--- config.mk ---
export PLATFORM = asap7
export DESIGN_NAME = pipe_adder
export DESIGN_NICKNAME = d
export VERILOG_FILES = /design/src/rtl/pipe_adder.sv
export SDC_FILE = /design/constraint.sdc
export NUM_CORES = 1
export LEC_CHECK = 0
export BUFFER_PORTS_ARGS = -buffer_cell BUFx3_ASAP7_75t_R
export CORE_ASPECT_RATIO = 0.8
export CORE_UTILIZATION = 55
export CORNER = BC
export DETAILED_ROUTE_END_ITERATION = 10
export GPL_TIMING_DRIVEN = 0
export PLACE_DENSITY = 0.84
export SYNTH_ARGS = -nofsm -noshare
export SYNTH_HDL_FRONTEND = slang
export SYNTH_SLANG_ARGS = --single-unit
--- constraint.sdc ---
# times in ps, capacitances in fF
create_clock -name clk -period 530 [get_ports clk]
set_clock_uncertainty 15 [all_clocks]
set_input_delay 53 -clock clk [delete_from_list [all_inputs] [get_ports clk]]
set_output_delay 53 -clock clk [all_outputs]
set_load 0.5 [all_outputs]
--- src/rtl/pipe_adder.sv ---
// pipe_adder: valid/ready pipelined unsigned add/sub with optional saturation.
// Arithmetic resolves before the first register; later stages only delay the beat.
module pipe_adder #(
   parameter int WIDTH  = 8,
   parameter int STAGES = 2,
   parameter bit SAT    = 1'b0
) (
   input  logic             clk,
   input  logic             rstn,
   input  logic             in_valid,
   output logic             in_ready,
   input  logic [WIDTH-1:0] a,
   input  logic [WIDTH-1:0] b,
   input  logic             sub,
   output logic             out_valid,
   input  logic             out_ready,
   output logic [WIDTH-1:0] sum,
   output logic             carry,
   output logic             ovf
);

   logic [WIDTH:0]   w_raw;
   logic [WIDTH-1:0] w_res;
   logic             w_adv;

   logic [STAGES-1:0] r_vld;
   logic [STAGES-1:0] r_cy;
   logic [WIDTH-1:0]  r_sum [STAGES];

   // Raw (WIDTH+1)-bit result; bit WIDTH is carry on add, borrow on sub.
   always_comb begin
      w_raw = '0;
      if (sub) begin
         w_raw = {1'b0, a} - {1'b0, b};
      end else begin
         w_raw = {1'b0, a} + {1'b0, b};
      end
   end

   // Clamp to all-ones on add overflow or zero on sub borrow when saturating.
   always_comb begin
      w_res = w_raw[WIDTH-1:0];
      if (SAT && w_raw[WIDTH]) begin
         w_res = sub ? '0 : {WIDTH{1'b1}};
      end
   end

   assign out_valid = r_vld[STAGES-1];
   assign in_ready  = out_ready || !out_valid;
   assign w_adv     = in_ready;

   assign sum   = r_sum[STAGES-1];
   assign carry = r_cy[STAGES-1];
   assign ovf   = r_cy[STAGES-1];

   // Shift the whole pipeline on advance; hold every stage otherwise.
   always_ff @(posedge clk or negedge rstn) begin
      if (!rstn) begin
         r_vld <= '0;
         r_cy  <= '0;
         for (int i = 0; i < STAGES; i++) begin
            r_sum[i] <= '0;
         end
      end else if (w_adv) begin
         r_vld[0] <= in_valid;
         if (in_valid) begin
            r_sum[0] <= w_res;
            r_cy[0]  <= w_raw[WIDTH];
         end
         for (int i = 1; i < STAGES; i++) begin
            r_vld[i] <= r_vld[i-1];
            if (r_vld[i-1]) begin
               r_sum[i] <= r_sum[i-1];
               r_cy[i]  <= r_cy[i-1];
            end
         end
      end
   end

endmodule

--- asap7_excerpts/config.mk ---
# Some lines of asap7/config.mk
# A value set with ?= is a default, which the design's own settings replace.
export DONT_USE_CELLS          = *x1p*_ASAP7* *xp*_ASAP7*
export DONT_USE_CELLS          += SDF* ICG*
export IO_PLACER_H             ?= M4
export IO_PLACER_V             ?= M5
export PLACE_DENSITY ?= 0.60
export MIN_ROUTING_LAYER       ?= M2
export MIN_CLK_ROUTING_LAYER   ?= M4
export MAX_ROUTING_LAYER       ?= M7
--- asap7_excerpts/tech.lef ---
# Some lines of asap7/lef/asap7_tech_1x_201209.lef
LAYER M2
  TYPE ROUTING ;
  DIRECTION HORIZONTAL ;
  WIDTH 0.018 ;
  PITCH 0.045 0.036 ;
END M2
LAYER M3
  TYPE ROUTING ;
  DIRECTION VERTICAL ;
  PITCH 0.036 ;
  WIDTH 0.018 ;
END M3
LAYER M4
  TYPE ROUTING ;
  DIRECTION HORIZONTAL ;
  PITCH 0.048 ;
  WIDTH 0.024 ;
END M4
LAYER M5
  TYPE ROUTING ;
  DIRECTION VERTICAL ;
  PITCH 0.048 ;
  WIDTH 0.024 ;
END M5
LAYER M6
  TYPE ROUTING ;
  DIRECTION HORIZONTAL ;
  PITCH 0.064 ;
  WIDTH 0.032 ;
END M6
LAYER M7
  TYPE ROUTING ;
  DIRECTION VERTICAL ;
  PITCH 0.064 ;
  WIDTH 0.032 ;
  TYPE ROUTING ;
  DIRECTION VERTICAL ;
END M7
# Some lines of asap7/lef/asap7sc7p5t_28_R_1x_220121a.lef
SITE asap7sc7p5t
  CLASS CORE ;
  SIZE 0.054 BY 0.270 ;
END asap7sc7p5t
--- asap7_excerpts/setRC.tcl ---
# Some lines of asap7/setRC.tcl
# kohm/um and fF/um, for estimates until the routed wires are extracted.
set_layer_rc -layer M2 -resistance 4.62311E-02 -capacitance 1.84542E-01
set_layer_rc -layer M3 -resistance 3.63251E-02 -capacitance 1.53955E-01
set_layer_rc -layer M4 -resistance 2.03083E-02 -capacitance 1.89434E-01
set_layer_rc -layer M5 -resistance 1.93005E-02 -capacitance 1.71593E-01
set_layer_rc -layer M6 -resistance 1.18619E-02 -capacitance 1.76146E-01
set_layer_rc -layer M7 -resistance 1.25311E-02 -capacitance 1.47030E-01
set_wire_rc -signal -resistance 3.23151E-02 -capacitance 1.73323E-01
set_wire_rc -clock -resistance 5.13971E-02 -capacitance 1.44549E-01
--- asap7_excerpts/cells.lib ---
/* Excerpt of the cell library that the flow read, with its values unchanged. It holds, for a
   selection of cell families, the type with the most total area after synthesis of run 1. It also
   covers part of the worst setup path after synthesis of run 1. Some of that path's arcs have their
   delay table, with only the index points near the path's slews and loads. Of an arc's conditions,
   only those that set its delay on the path are kept. Units and nominal conditions, the same in
   each file, are given once. Everything else is left out. */
/* asap7/lib/NLDM/asap7sc7p5t_AO_RVT_FF_nldm_211120.lib.gz */
library (asap7sc7p5t_AO_RVT_FF_nldm_211120) {
  delay_model : table_lookup;
  capacitive_load_unit (1,ff);
  leakage_power_unit : "1pW";
  time_unit : "1ps";
  voltage_unit : "1V";
  input_threshold_pct_fall : 50;
  input_threshold_pct_rise : 50;
  nom_temperature : 0;
  nom_voltage : 0.77;
  output_threshold_pct_fall : 50;
  output_threshold_pct_rise : 50;
  slew_lower_threshold_pct_fall : 10;
  slew_lower_threshold_pct_rise : 10;
  slew_upper_threshold_pct_fall : 90;
  slew_upper_threshold_pct_rise : 90;
  operating_conditions (PVT_0P77V_0C) {
    process : 1;
    temperature : 0;
    voltage : 0.77;
  }
  lu_table_template (delay_template_7x7_x1) {
    variable_1 : input_net_transition;
    variable_2 : total_output_net_capacitance;
  }
  cell (AO33x2_ASAP7_75t_R) {
    area : 0.1458;
    pin (Y) {
      direction : output;
      function : "(A1 * A2 * A3) + (B1 * B2 * B3)";
      timing () {
        related_pin : "B3";
        timing_sense : positive_unate;
        timing_type : combinational;
        when : "(A1 * A2 * !A3 * B1 * B2)";
        cell_fall (delay_template_7x7_x1) {
          index_1 ("5, 10, 20");
          index_2 ("1.44, 2.88");
          values ( \
            "29.7438, 32.7735", \
            "31.1338, 34.1757", \
            "34.0594, 37.1003" \
          );
        }
      }
    }
    pin (A1) {
      direction : input;
      capacitance : 0.545852;
      rise_capacitance : 0.540959;
      fall_capacitance : 0.545852;
    }
    pin (A2) {
      direction : input;
      capacitance : 0.48147;
      rise_capacitance : 0.48147;
      fall_capacitance : 0.478782;
    }
    pin (A3) {
      direction : input;
      capacitance : 0.514887;
      rise_capacitance : 0.514887;
      fall_capacitance : 0.511435;
    }
    pin (B1) {
      direction : input;
      capacitance : 0.579361;
      rise_capacitance : 0.578952;
      fall_capacitance : 0.579361;
    }
    pin (B2) {
      direction : input;
      capacitance : 0.521092;
      rise_capacitance : 0.521092;
      fall_capacitance : 0.514242;
    }
    pin (B3) {
      direction : input;
      capacitance : 0.542474;
      rise_capacitance : 0.542474;
      fall_capacitance : 0.534776;
    }
  }
}
/* asap7/lib/NLDM/asap7sc7p5t_OA_RVT_FF_nldm_211120.lib.gz */
library (asap7sc7p5t_OA_RVT_FF_nldm_211120) {
  lu_table_template (delay_template_7x7_x1) {
    variable_1 : input_net_transition;
    variable_2 : total_output_net_capacitance;
  }
  cell (OA21x2_ASAP7_75t_R) {
    area : 0.10206;
    leakage_power () {
      value : 118.393;
    }
    pin (Y) {
      direction : output;
      function : "(A1 * B) + (A2 * B)";
    }
    pin (A1) {
      direction : input;
      capacitance : 0.618357;
      rise_capacitance : 0.61012;
      fall_capacitance : 0.618357;
    }
    pin (A2) {
      direction : input;
      capacitance : 0.64849;
      rise_capacitance : 0.64849;
      fall_capacitance : 0.648421;
    }
    pin (B) {
      direction : input;
      capacitance : 0.636321;
      rise_capacitance : 0.636321;
      fall_capacitance : 0.629252;
    }
  }
  cell (OA221x2_ASAP7_75t_R) {
    area : 0.23328;
    pin (Y) {
      direction : output;
      function : "(A1 * B1 * C) + (A1 * B2 * C) + (A2 * B1 * C) + (A2 * B2 * C)";
      timing () {
        related_pin : "C";
        timing_sense : positive_unate;
        timing_type : combinational;
        when : "(A1 * !A2 * B1 * !B2)";
        cell_fall (delay_template_7x7_x1) {
          index_1 ("5, 10, 20");
          index_2 ("1.44, 2.88, 5.76");
          values ( \
            "17.7704, 20.4028, 24.6875", \
            "19.2441, 21.8733, 26.1552", \
            "22.5966, 25.2153, 29.4988" \
          );
        }
      }
    }
    pin (A1) {
      direction : input;
      capacitance : 0.961795;
      rise_capacitance : 0.961795;
      fall_capacitance : 0.953844;
    }
    pin (A2) {
      direction : input;
      capacitance : 1.02501;
      rise_capacitance : 1.02501;
      fall_capacitance : 1.00875;
    }
    pin (B1) {
      direction : input;
      capacitance : 0.942725;
      rise_capacitance : 0.942725;
      fall_capacitance : 0.935752;
    }
    pin (B2) {
      direction : input;
      capacitance : 1.00898;
      rise_capacitance : 1.00898;
      fall_capacitance : 0.994162;
    }
    pin (C) {
      direction : input;
      capacitance : 0.985599;
      rise_capacitance : 0.983979;
      fall_capacitance : 0.985599;
    }
  }
}
/* asap7/lib/NLDM/asap7sc7p5t_SIMPLE_RVT_FF_nldm_211120.lib.gz */
library (asap7sc7p5t_SIMPLE_RVT_FF_nldm_250407) {
  lu_table_template (delay_template_7x7) {
    variable_1 : input_net_transition;
    variable_2 : total_output_net_capacitance;
  }
  cell (AND2x2_ASAP7_75t_R) {
    area : 0.08748;
    pin (Y) {
      direction : output;
      function : "(A * B)";
      timing () {
        related_pin : "A";
        timing_sense : positive_unate;
        timing_type : combinational;
        cell_rise (delay_template_7x7) {
          index_1 ("20, 40, 80");
          index_2 ("1.44, 2.88");
          values ( \
            "17.3846, 19.9057", \
            "19.8962, 22.4671", \
            "23.2849, 25.939" \
          );
        }
      }
    }
    pin (A) {
      direction : input;
      capacitance : 0.565527;
      rise_capacitance : 0.565527;
      fall_capacitance : 0.554236;
    }
    pin (B) {
      direction : input;
      capacitance : 0.577011;
      rise_capacitance : 0.576139;
      fall_capacitance : 0.577011;
    }
  }
  cell (FAx1_ASAP7_75t_R) {
    area : 0.20412;
    pin (CON) {
      direction : output;
      function : "(!A * !B) + (!A * !CI) + (!B * !CI)";
      timing () {
        related_pin : "B";
        timing_sense : negative_unate;
        timing_type : combinational;
        when : "(!A * CI)";
        cell_rise (delay_template_7x7) {
          index_1 ("10, 20, 40");
          index_2 ("0.72, 1.44, 2.88, 5.76");
          values ( \
            "16.3148, 20.2073, 27.7432, 42.5337", \
            "19.2649, 23.1567, 30.7468, 45.6211", \
            "24.4961, 29.095, 36.9912, 51.918" \
          );
        }
      }
    }
    pin (SN) {
      direction : output;
      function : "(A * B * !CI) + (A * !B * CI) + (!A * B * CI) + (!A * !B * !CI)";
    }
    pin (A) {
      direction : input;
      capacitance : 2.04328;
      rise_capacitance : 2.04328;
      fall_capacitance : 2.0414;
    }
    pin (B) {
      direction : input;
      capacitance : 2.24198;
      rise_capacitance : 2.23871;
      fall_capacitance : 2.24198;
    }
    pin (CI) {
      direction : input;
      capacitance : 1.65129;
      rise_capacitance : 1.64904;
      fall_capacitance : 1.65129;
    }
  }
  cell (XNOR2x2_ASAP7_75t_R) {
    area : 0.16038;
    cell_leakage_power : 154.365;
    leakage_power () {
      value : 154.365;
    }
    pin (Y) {
      direction : output;
      function : "(A * B) + (!A * !B)";
      timing () {
        related_pin : "B";
        timing_sense : negative_unate;
        timing_type : combinational;
        when : "!A";
        cell_fall (delay_template_7x7) {
          index_1 ("5, 10");
          index_2 ("1.44, 2.88");
          values ( \
            "24.56, 27.1547", \
            "25.7601, 28.3497" \
          );
        }
      }
    }
    pin (A) {
      direction : input;
      capacitance : 1.08224;
      rise_capacitance : 1.07583;
      fall_capacitance : 1.08224;
    }
    pin (B) {
      direction : input;
      capacitance : 1.01434;
      rise_capacitance : 1.01434;
      fall_capacitance : 0.918217;
    }
  }
}
/* asap7/lib/NLDM/asap7sc7p5t_SEQ_RVT_FF_nldm_220123.lib */
library (asap7sc7p5t_SEQ_RVT_FF_nldm_220123) {
  cell (DFFASRHQNx1_ASAP7_75t_R) {
    area : 0.37908;
    leakage_power () {
      value : 190.671;
    }
    pin (QN) {
      direction : output;
      function : "IQN";
    }
    pin (CLK) {
      direction : input;
      capacitance : 0.503152;
      rise_capacitance : 0.503152;
      fall_capacitance : 0.502958;
    }
    pin (D) {
      direction : input;
      capacitance : 0.623429;
      rise_capacitance : 0.623429;
      fall_capacitance : 0.620511;
    }
    pin (RESETN) {
      direction : input;
      capacitance : 0.802909;
      rise_capacitance : 0.802909;
      fall_capacitance : 0.800303;
    }
    pin (SETN) {
      direction : input;
      capacitance : 1.16446;
      rise_capacitance : 1.16211;
      fall_capacitance : 1.16446;
    }
    ff (IQN,IQNN) {
      clear : "!SETN";
      clocked_on : "CLK";
      next_state : "!D";
      preset : "!RESETN";
    }
  }
}
=== Use of the excerpt's cells after synthesis of run 1 ===
{| class="wikitable"
|+ Instances and area
! library cell !! number !! area of all instances (um^2)
|-
| DFFASRHQNx1 || 20 || 7.582
|-
| XNOR2x2 || 12 || 1.925
|-
| OA21x2 || 16 || 1.633
|-
| AND2x2 || 8 || 0.700
|-
| OA221x2 || 2 || 0.467
|-
| FAx1 || 2 || 0.408
|-
| AO33x2 || 1 || 0.146
|-
| types not in the excerpt (30) || 124 || 11.431
|-
| total || 185 || 24.290
|}

=== Cell delays on the worst setup path before layout of run 1 ===
Ideal clock, no wire load.

* Kind: input-to-reg
* Input arrival: 53.0 ps

{| class="wikitable"
|+ Arc by arc
! library cell !! timing arc !! transitions !! input slew (ps) !! load capacitance (fF) !! arc delay (ps)
|-
| INVx1 || A to Y || fall to rise || 0.0 || 5.89 || 17.2
|-
| AND2x2 || A to Y || rise to rise || 36.4 || 1.01 || 18.7
|-
| XNOR2x2 || B to Y || rise to fall || 7.8 || 2.24 || 26.7
|-
| FAx1 || B to CON || fall to rise || 10.6 || 0.68 || 16.3
|-
| INVx1 || A to Y || rise to fall || 24.9 || 4.34 || 19.1
|-
| FAx1 || B to CON || fall to rise || 25.8 || 1.60 || 25.8
|-
| INVx1 || A to Y || rise to fall || 35.9 || 0.63 || 8.5
|-
| OA21x2 || B to Y || fall to fall || 10.7 || 0.53 || 13.1
|-
| AO33x2 || B3 to Y || fall to fall || 5.9 || 2.06 || 31.3
|-
| OA221x2 || C to Y || fall to fall || 12.8 || 0.98 || 19.4
|-
| OA31x2 || A1 to Y || fall to fall || 8.9 || 1.70 || 18.4
|-
| XNOR2x1 || B to Y || fall to rise || 10.3 || 0.63 || 8.5
|-
| AO21x1 || A2 to Y || rise to rise || 10.6 || 0.62 || 13.6
|}

* Arrival time: 289.4 ps
* Data required time: 500.3 ps
* Slack: 210.8 ps

==> results.yml, run 1 <==
placement:
  port_buffers: 27
  dp_slack_ps: 184
  dp_cells: 273
  routabilityCongestion: 0.506
  hpwl_um: 296
yosys:
  synthTopCellsByArea: "DFFASRHQNx1 (31%), XNOR2x2 (7.9%), OA21x2 (6.7%)"
  syn_area_um2: 24.3
  synthDominantCellAreaShare_pct: 31.2
  synth-async-reset-ratio_pct: 100
  ys_seq_area_share_pct: 31.2
  yosys_warnings: 1
  yosys-top-cells-count: "INVx1 (23), DFFASRHQNx1 (20), NAND2x1 (17), OA21x2 (16), BUFx2 (15)"
  synth_seq_cells: 20
  ys.flop_type: "DFFASRHQNx1"
  netlist_instances: 185
  synth.most_common_cell: "INVx1"
  synth_top_area_cell: "DFFASRHQNx1"
  avgSynthCellArea_um2: 0.131
  yosysUniqueCellTypes: 37
setup_path:
  worstSetupPathType: "in -> reg"
  r2r_cells: 6
  critPathLaunch: "sub"
  timing.rr.start: "r_vld[1]$_DFFE_PN0P_"
  cp.arrival_ps: 317
  cp-endpoint: "r_sum[15]$_DFFE_PN0P_"
  r2r_slack_ps: 329
  startpoint_type: "input pin"
  critPathMaxFanout: 7
  required_ps: 536
  cp-end-kind: "flip-flop"
  regToRegEndpoint: "r_cy[0]$_DFFE_PN0P_"
sta:
  fin_tns_setup_ps: 0
  rsz0062_at_grt: "false"
  relSlewSlack_pct: 86.1
  final-hold-violation-count: 0
  layout_setup_ws_ps: 219
  max_freq_ghz: 3.21
  period_minus_slack_ps: 311
  drv_slew: 0
  tightest_slew_ps: 44.4
  finalCritPeriodShare_pct: 58.7
  setup_viol: 0
global_routing:
  grt_max_degree: 21
  grt_pass1_wl_um: 592
  grt.total_usage_pct: 6.05
  grt-ovfl-total: 0
  grt_pass1_vias: 1458
finish:
  diodes: 0
  nFillCells: 242
  fin_util_pct: 69.1
  drive_gt1_share_pct: 44.3
  fin_cells: 277
  nets: 259
  synthToLayoutAreaGrowth_pct: 19.4
routing:
  wl_m2_um: 132
  wire_per_inst_um: 1.22
  wl_m3_um: 161
  avgViaCountPerCell: 5.79
  final_antenna_net_count: 0
  remaining_drc_errors: 0
  vias: 1603
  drt_iter0_drc: 12
  m4WireLength_um: 31
  routed_wl_um: 338
  dr.pass1.iters: 3
floorplanning:
  die_area_um2: 74.9
  floorplan.initialDensity_pct: 57.9
  die_w_um: 9.43
  ios: 33
  rows: 21
  core_um2: 41.9
  die_h_um: 7.94
clocking:
  clkLatencyLatePin_ps: 34
  clkSinkCount: 20
  cts_htree_levels: 1
  tritoncts: "built"
  ctsHoldBuffers: 0
  cts_buffers: 3
  postCtsSetupBuffers: 0
  clock_path_buffers: 2
  cts.clk_slew.worst_paths_ps: 25
  post_cts_resized: 0
  root_buffer: "BUFx2"
power:
  leakage_nw: 16.6
  peakVddDrop_mv: 2.08
  p_per_area_nw_per_um2: 7870
status:
  outcome: "completed"
worst_hold_path:
  hp-class: "in -> async"
job:
  cap_viol_max_count: 0
==> kinds of logic after synthesis <==
logic type / Yosys count / share of synthesized area, %
adders and majority gates: 5 / 3.30
other: 1 / 0.180
DFF: 20 / 31.2
AOI/OAI and AO/OA: 43 / 20.9
buffers and inverters: 42 / 10.7
xor gates and xnor gates: 16 / 10.7
and+or+nand+nor: 58 / 23.0
==> worst max-delay path: stages <==
cell	delay, ps
BUFx3	12
INVx1	22
AND2x2	20
XNOR2x2	27
FAx1	17
INVx1	20
FAx1	28
INVx1	9
OA21x2	13
AO33x2	32
OA221x2	20
OA31x2	18
XNOR2x1	9
AO21x1	14
==> layout by cell type, fill, tap and decap left out, types with 2 or more instances in the layout <==
cell type     n
INVx1        23
NAND2x1      17
XNOR2x1       2
OR3x1         2
DFFASRHQNx1  20
AND2x2        8
OA221x2       2
OR5x1         2
AO21x1        8
OA21x2       16
OAI21x1       4
BUFx6f        2
AO221x1       4
OA211x2       2
OR2x2         4
MAJx2         3
XNOR2x2      12
BUFx3        28
AND3x1        4
FAx1          2
NOR2x1        9
BUFx2        18
NAND3x1       3
OR4x1         4
AOI21x1       3
XOR2x2        2
TIEHIx1      20
==> routing by layer <==
| layer | up-vias | global-route usage, % | share of wire, % |
|---|---|---|---|
| M5 | 0 | 2.67 | 3.6 |
| M7 | - | 0 | 0 |
| M1 | 680 | - | - |
| M4 | 13 | 2.08 | 9.2 |
| M3 | 64 | 11.5 | 48 |
| M2 | 846 | 13.4 | 39 |
| M6 | 0 | 0 | 0 |
==> registers in the layout, indices dropped and copies added (netlist names) <==
signal / flops
r_sum: 8
r_cy: 2
sum: 8
r_vld: 2
==> worst min path at each step <==
stage                           from               endpoint  slack (ps)  cells after the start
2_1_floorplan                   rstn    r_cy[0]$_DFFE_PN0P_          21                      0
3_3_place_gp   r_sum[10]$_DFFE_PN0P_  r_sum[10]$_DFFE_PN0P_          26                      1
3_5_place_dp   r_sum[10]$_DFFE_PN0P_  r_sum[10]$_DFFE_PN0P_          26                      1
4_1_cts                         rstn     sum[0]$_DFFE_PN0P_           2                      1
5_1_grt                         rstn     sum[0]$_DFFE_PN0P_        0.08                      1
6_report                        rstn     sum[0]$_DFFE_PN0P_         0.9                      1
==> layout make-up <==
type | count | area [um2] | area share (%)
Tap cell | 42 | 1.22 | 4.22
Tie cell | 20 | 0.875 | 3.02
Timing Repair Buffer | 27 | 2.36 | 8.14
Clock buffer | 3 | 0.219 | 0.754
Clock inverter | 1 | 0.0729 | 0.251
Sequential cell | 20 | 7.58 | 26.1
Inverter | 23 | 1.01 | 3.47
Buffer | 19 | 1.59 | 5.48
Multi-Input combinational cell | 122 | 14.1 | 48.5
==> metrics by stage <==
stage / total power, mW / area (um2) / hold slack [ps]
2_1_floorplan: 0.175 / 25.1 / 21.1
3_3_place_gp: 0.203 / 28.7 / 26.1
3_5_place_dp: 0.205 / 28.7 / 26.2
4_1_cts: 0.230 / 29.0 / 2.27
5_1_grt: 0.236 / 29.0 / 0.0788
6_report: 0.228 / 29.0 / 0.871
==> where the power goes <==
| part | internal, mW | switching, mW | total (mW) |
|---|---|---|---|
| registers | 0.0783 | 0.0101 | 0.0884 |
| logic | 0.0683 | 0.0452 | 0.114 |
| clock network | 0.00876 | 0.0176 | 0.0264 |
No activity file was read; power rests on OpenSTA's default activity.
==> run 2, diff against run 1 <==
clock period = 312 ps   (was 530 ps; I/O delays follow)
==> results.yml, run 2 (synthesis gave the netlist of run 1 again) <==
status:
  outcome: "completed"
sta:
  rsz0062_at_grt: "false"
  drv_slew: 0
  final-hold-violation-count: 0
  finalCritPeriodShare_pct: 92.7
  relSlewSlack_pct: 80.1
  fin_tns_setup_ps: 0
  setup_viol: 0
  period_minus_slack_ps: 289
  tightest_slew_ps: 63.8
  max_freq_ghz: 3.46
finish:
  multi_input_area_um2: 14.1
  final_common_cell: "BUFx3"
  most-common-layout-cells: "BUFx3 (28), INVx1 (23), BUFx2 (20), DFFASRHQNx1 (20), TIEHIx1 (20)"
  nFillCells: 243
  drive_gt1_share_pct: 44.7
  nets: 261
  synthToLayoutAreaGrowth_pct: 20.0
  diodes: 0
  seq_area_um2: 7.58
clocking:
  cts_buffers: 3
  clock_path_buffers: 2
  clkLatencyLatePin_ps: 34
  clkSinkCount: 20
  postCtsSetupBuffers: 0
  cts.clk_slew.worst_paths_ps: 25
  cts_htree_levels: 1
  post_cts_resized: 0
  root_buffer: "BUFx2"
  tritoncts: "built"
routing:
  m4WireLength_um: 33
  avgViaCountPerCell: 5.81
  highest_layer: "M5"
  wl_m3_um: 162
  drt_iter0_drc: 13
  remaining_drc_errors: 0
  wl_m2_um: 131
  wire_per_inst_um: 1.22
  final_antenna_net_count: 0
  routed_wl_um: 339
  dr.pass1.iters: 3
  vias: 1620
worst_hold_path:
  worstHoldPathCells: 3
  hp-class: "in -> reg"
setup_path:
  cp.arrival_ps: 295
  startpoint_type: "input pin"
  required_ps: 318
  critPathMaxFanout: 7
  worstSetupPathType: "in -> reg"
  r2r_cells: 6
  cp-end-kind: "flip-flop"
floorplanning:
  die_h_um: 7.94
  die_w_um: 9.43
  rows: 21
  ios: 33
  floorplan.initialDensity_pct: 57.9
  die_area_um2: 74.9
  core_um2: 41.9
placement:
  routabilityCongestion: 0.506
  hpwl_um: 296
  port_buffers: 27
power:
  seq_power_share_pct: 38.7
  combPwrFrac_pct: 49.8
  peakVddDrop_mv: 3.54
  intPower_uw: 264
  clkPwrFrac_pct: 11.5
  total_power_uw: 388
  leakage_nw: 16.6
  p_per_area_nw_per_um2: 13300
  switching_share_pct: 31.9
  p_switching_uw: 124
global_routing:
  grt_pass1_wl_um: 594
  grt_pass1_vias: 1464
  grt.total_usage_pct: 6.07
  grt_max_degree: 21
  grt-ovfl-total: 0
job:
  cap_viol_max_count: 0
run 2: cell count changes in the layout (fill, tap and decap cells not counted), sizes merged:
cell / before / now
BUF: 49 / 51
run 2: cell type report:
class / instances / share of cell area [%]
multi-input cells: 122 / 48.3
well taps: 42 / 4.20
inverters: 23 / 3.45
plain buffers: 19 / 5.45
flip-flops and latches: 20 / 26.0
repair buffers: 29 / 8.60
clock inverters: 1 / 0.250
tie cells: 20 / 3.00
clock buffers: 3 / 0.750
run 2: path summary, 6_finish.rpt:
path	from	end	slack (ps)
worst max-delay path	sub	r_sum[15]$_DFFE_PN0P_	23
worst min-delay path	in_valid	r_sum[10]$_DFFE_PN0P_	2
worst max register to register	r_vld[1]$_DFFE_PN0P_	r_cy[0]$_DFFE_PN0P_	111
worst min register to register	r_sum[10]$_DFFE_PN0P_	r_sum[10]$_DFFE_PN0P_	26
max in group asynchronous	rstn	r_sum[12]$_DFFE_PN0P_	259
min in group asynchronous	rstn	sum[0]$_DFFE_PN0P_	6
run 2: power by group through the flow:
stage | Combinational (mW) | Clock [mW] | Sequential [mW]
final | 0.193 | 0.0448 | 0.150
after global routing | 0.203 | 0.0479 | 0.152
after CTS | 0.195 | 0.0454 | 0.150
after detailed placement | 0.194 | 0 | 0.153
after global placement | 0.192 | 0 | 0.153
after floorplan | 0.145 | 0 | 0.151
run 2: critical path: stages:
cell	delay (ps)
BUFx3	12
INVx1	22
AND2x2	20
XNOR2x2	27
FAx1	17
INVx1	20
FAx1	28
INVx1	9
OA21x2	13
AO33x2	32
OA221x2	20
OA31x2	18
XNOR2x1	9
AO21x1	14
run 2: metrics by stage:
stage | cells | cell area, um2 | utilization [%] | hold slack, ps | setup slack (ps)
floorplan | 204 | 25.1 | - | -0.703 | 14.6
global placement | 273 | 28.7 | 68.4 | 20.1 | -10.9
detailed placement | 273 | 28.7 | 68.4 | 19.9 | -12.5
CTS | 279 | 29.1 | 69.5 | 2.48 | 23.2
global route | 279 | 29.1 | 69.5 | 1.98 | 14.9
finish | 279 | 29.1 | 69.5 | 2.48 | 22.8
run 2: timing repair:
| action | 4_1_cts | 5_1_grt |
|---|---|---|
| endpoints found under the hold margin | 20 | 0 |
| setup endpoints to repair | 0 | 0 |
| hold buffers | 2 | 0 |
run 2: per-layer routing:
layer / track usage, % / up-vias
M5: 2.67 / 0
M1: - / 684
M7: 0 / -
M2: 13.4 / 856
M4: 2.14 / 13
M6: 0 / 0
M3: 11.6 / 67
==> run 3, diff against run 2 <==
GPL_TIMING_DRIVEN = not set   (was 0)
==> results.yml, run 3 (synthesis gave the netlist of run 1 again) <==
status:
  outcome: "completed"
routing:
  m4WireLength_um: 34
  remaining_drc_errors: 0
  wl_m2_um: 142
  drt_iter0_drc: 13
  avgViaCountPerCell: 5.99
  wire_per_inst_um: 1.32
  dr.pass1.iters: 2
  wl_m3_um: 161
  final_antenna_net_count: 0
  routed_wl_um: 353
  vias: 1598
global_routing:
  grt.total_usage_pct: 6.30
  grt_pass1_vias: 1534
  grt-ovfl-total: 0
  grt_max_degree: 21
  grt_pass1_wl_um: 619
power:
  peakVddDrop_mv: 3.33
  p_per_area_nw_per_um2: 13000
  leakage_nw: 15.8
setup_path:
  timing.rr.start: "r_vld[1]$_DFFE_PN0P_"
  critPathBufInv: 4
  crit_family: "compound AO/OA/AOI/OAI gates"
  path_cells: "BUFx3, INVx1, AND2x2, XNOR2x2, FAx1, INVx1, FAx1, INVx1, OA21x2, AO33x2, OA221x2, OA31x2, XNOR2x1, AO21x1"
  critPathLaunch: "sub"
  cpPeakStageDelay_ps: 32
  crit_slowest_cell: "AO33x2"
  critPathMostFrequentCell: "INVx1"
  worstSetupPathType: "in -> reg"
  required_ps: 318
  critPathMaxFanout: 4
  cp.arrival_ps: 271
  cp-end-kind: "flip-flop"
  startpoint_type: "input pin"
sta:
  finalCritPeriodShare_pct: 85.0
  period_minus_slack_ps: 265
  fin_tns_setup_ps: 0
  tightest_slew_ps: 84.7
  relSlewSlack_pct: 73.5
  whs_ps: 3.66
  max_freq_ghz: 3.77
  setup_viol: 0
  final-hold-violation-count: 0
  layout_setup_ws_ps: 46.9
  drv_slew: 0
  rsz0062_at_grt: "false"
finish:
  final_common_cell: "BUFx3"
  diodes: 0
  nets: 250
  drive_gt1_share_pct: 41.8
  synthToLayoutAreaGrowth_pct: 16.0
  most-common-layout-cells: "BUFx3 (35), INVx1 (23), DFFASRHQNx1 (20), TIEHIx1 (20), NAND2x1 (17)"
  fin_area_um2: 28.2
job:
  cap_viol_max_count: 0
placement:
  port_buffers: 32
  routabilityCongestion: 0.486
  hpwl_um: 300
  dp_slack_ps: 11.2
  dpl_cell_area_um2: 27.8
clocking:
  cts_buffers: 3
  cts.clk_slew.worst_paths_ps: 23
  clkLatencyLatePin_ps: 33
  cts_htree_levels: 1
  clkSinkCount: 20
  post_cts_resized: 0
  clock_path_buffers: 2
  root_buffer: "BUFx2"
  tritoncts: "built"
floorplanning:
  die_h_um: 7.94
  floorplan.initialDensity_pct: 57.9
  die_w_um: 9.43
  die_area_um2: 74.9
  core_um2: 41.9
  ios: 33
  rows: 21
worst_hold_path:
  hp-class: "in -> reg"
  min-delay-start: "in_valid"
run 3: cell types whose count changed in the layout (fill, tap and decap cells not counted), sizes merged:
cell,change
BUF,-11
INV,-1
run 3: where the power goes:
part           switching [mW]  internal, mW  total, mW
sequential             0.0173         0.133      0.150
clock                  0.0278        0.0132     0.0410
combinational          0.0727         0.102      0.175
total                   0.118         0.249      0.366
run 3: timing repair:
item                                    CTS  global route
setup buffers                             0             0
hold buffers                              2             0
endpoints found under the setup margin    0             0
endpoints found under the hold margin    20             0
run 3: routing by layer:
| layer | up-vias | share of wire (%) | global-route usage, % |
|---|---|---|---|
| M5 | 0 | 4.0 | 2.92 |
| M4 | 13 | 9.6 | 2.30 |
| M6 | 0 | 0 | 0 |
| M7 | - | 0 | 0 |
| M3 | 70 | 46 | 12.3 |
| M2 | 855 | 40 | 13.5 |
| M1 | 660 | - | - |
run 3: final timing paths:
path                                         end  slack, ps  cells after the start
setup / recovery           r_sum[15]$_DFFE_PN0P_         47                     14
hold / removal             r_sum[10]$_DFFE_PN0P_          4                      3
max in group asynchronous  r_sum[13]$_DFFE_PN0P_        258                      3
hold reg to reg             r_sum[9]$_DFFE_PN0P_         27                      1
min in group asynchronous     sum[0]$_DFFE_PN0P_          8                      3
setup reg to reg             r_cy[0]$_DFFE_PN0P_        120                      4
run 3: metrics by stage:
stage / power [mW] / cells / util, %
after CTS: 0.368 / 267 / 67.2
after global placement: 0.326 / 262 / 66.3
after floorplan: 0.297 / 204 / -
after detailed placement: 0.329 / 262 / 66.3
after global routing: 0.381 / 267 / 67.2
final: 0.366 / 267 / 67.2
run 3: layout make-up:
| cell class | instances | area [um2] |
|---|---|---|
| tie cells | 20 | 0.875 |
| inverters | 23 | 1.01 |
| flip-flops and latches | 20 | 7.58 |
| multi-input cells | 122 | 14.1 |
| clock buffers | 3 | 0.219 |
| repair buffers | 37 | 3.21 |
| fillers | 240 | 13.8 |
| well taps | 42 | 1.22 |
run 3: worst min-delay path: cells and delay by family:
kind                   cells  cell delay, ps
AO/OA/AOI/OAI              1               6
buffers and inverters      1              11
AND/OR/NAND/NOR            1              18
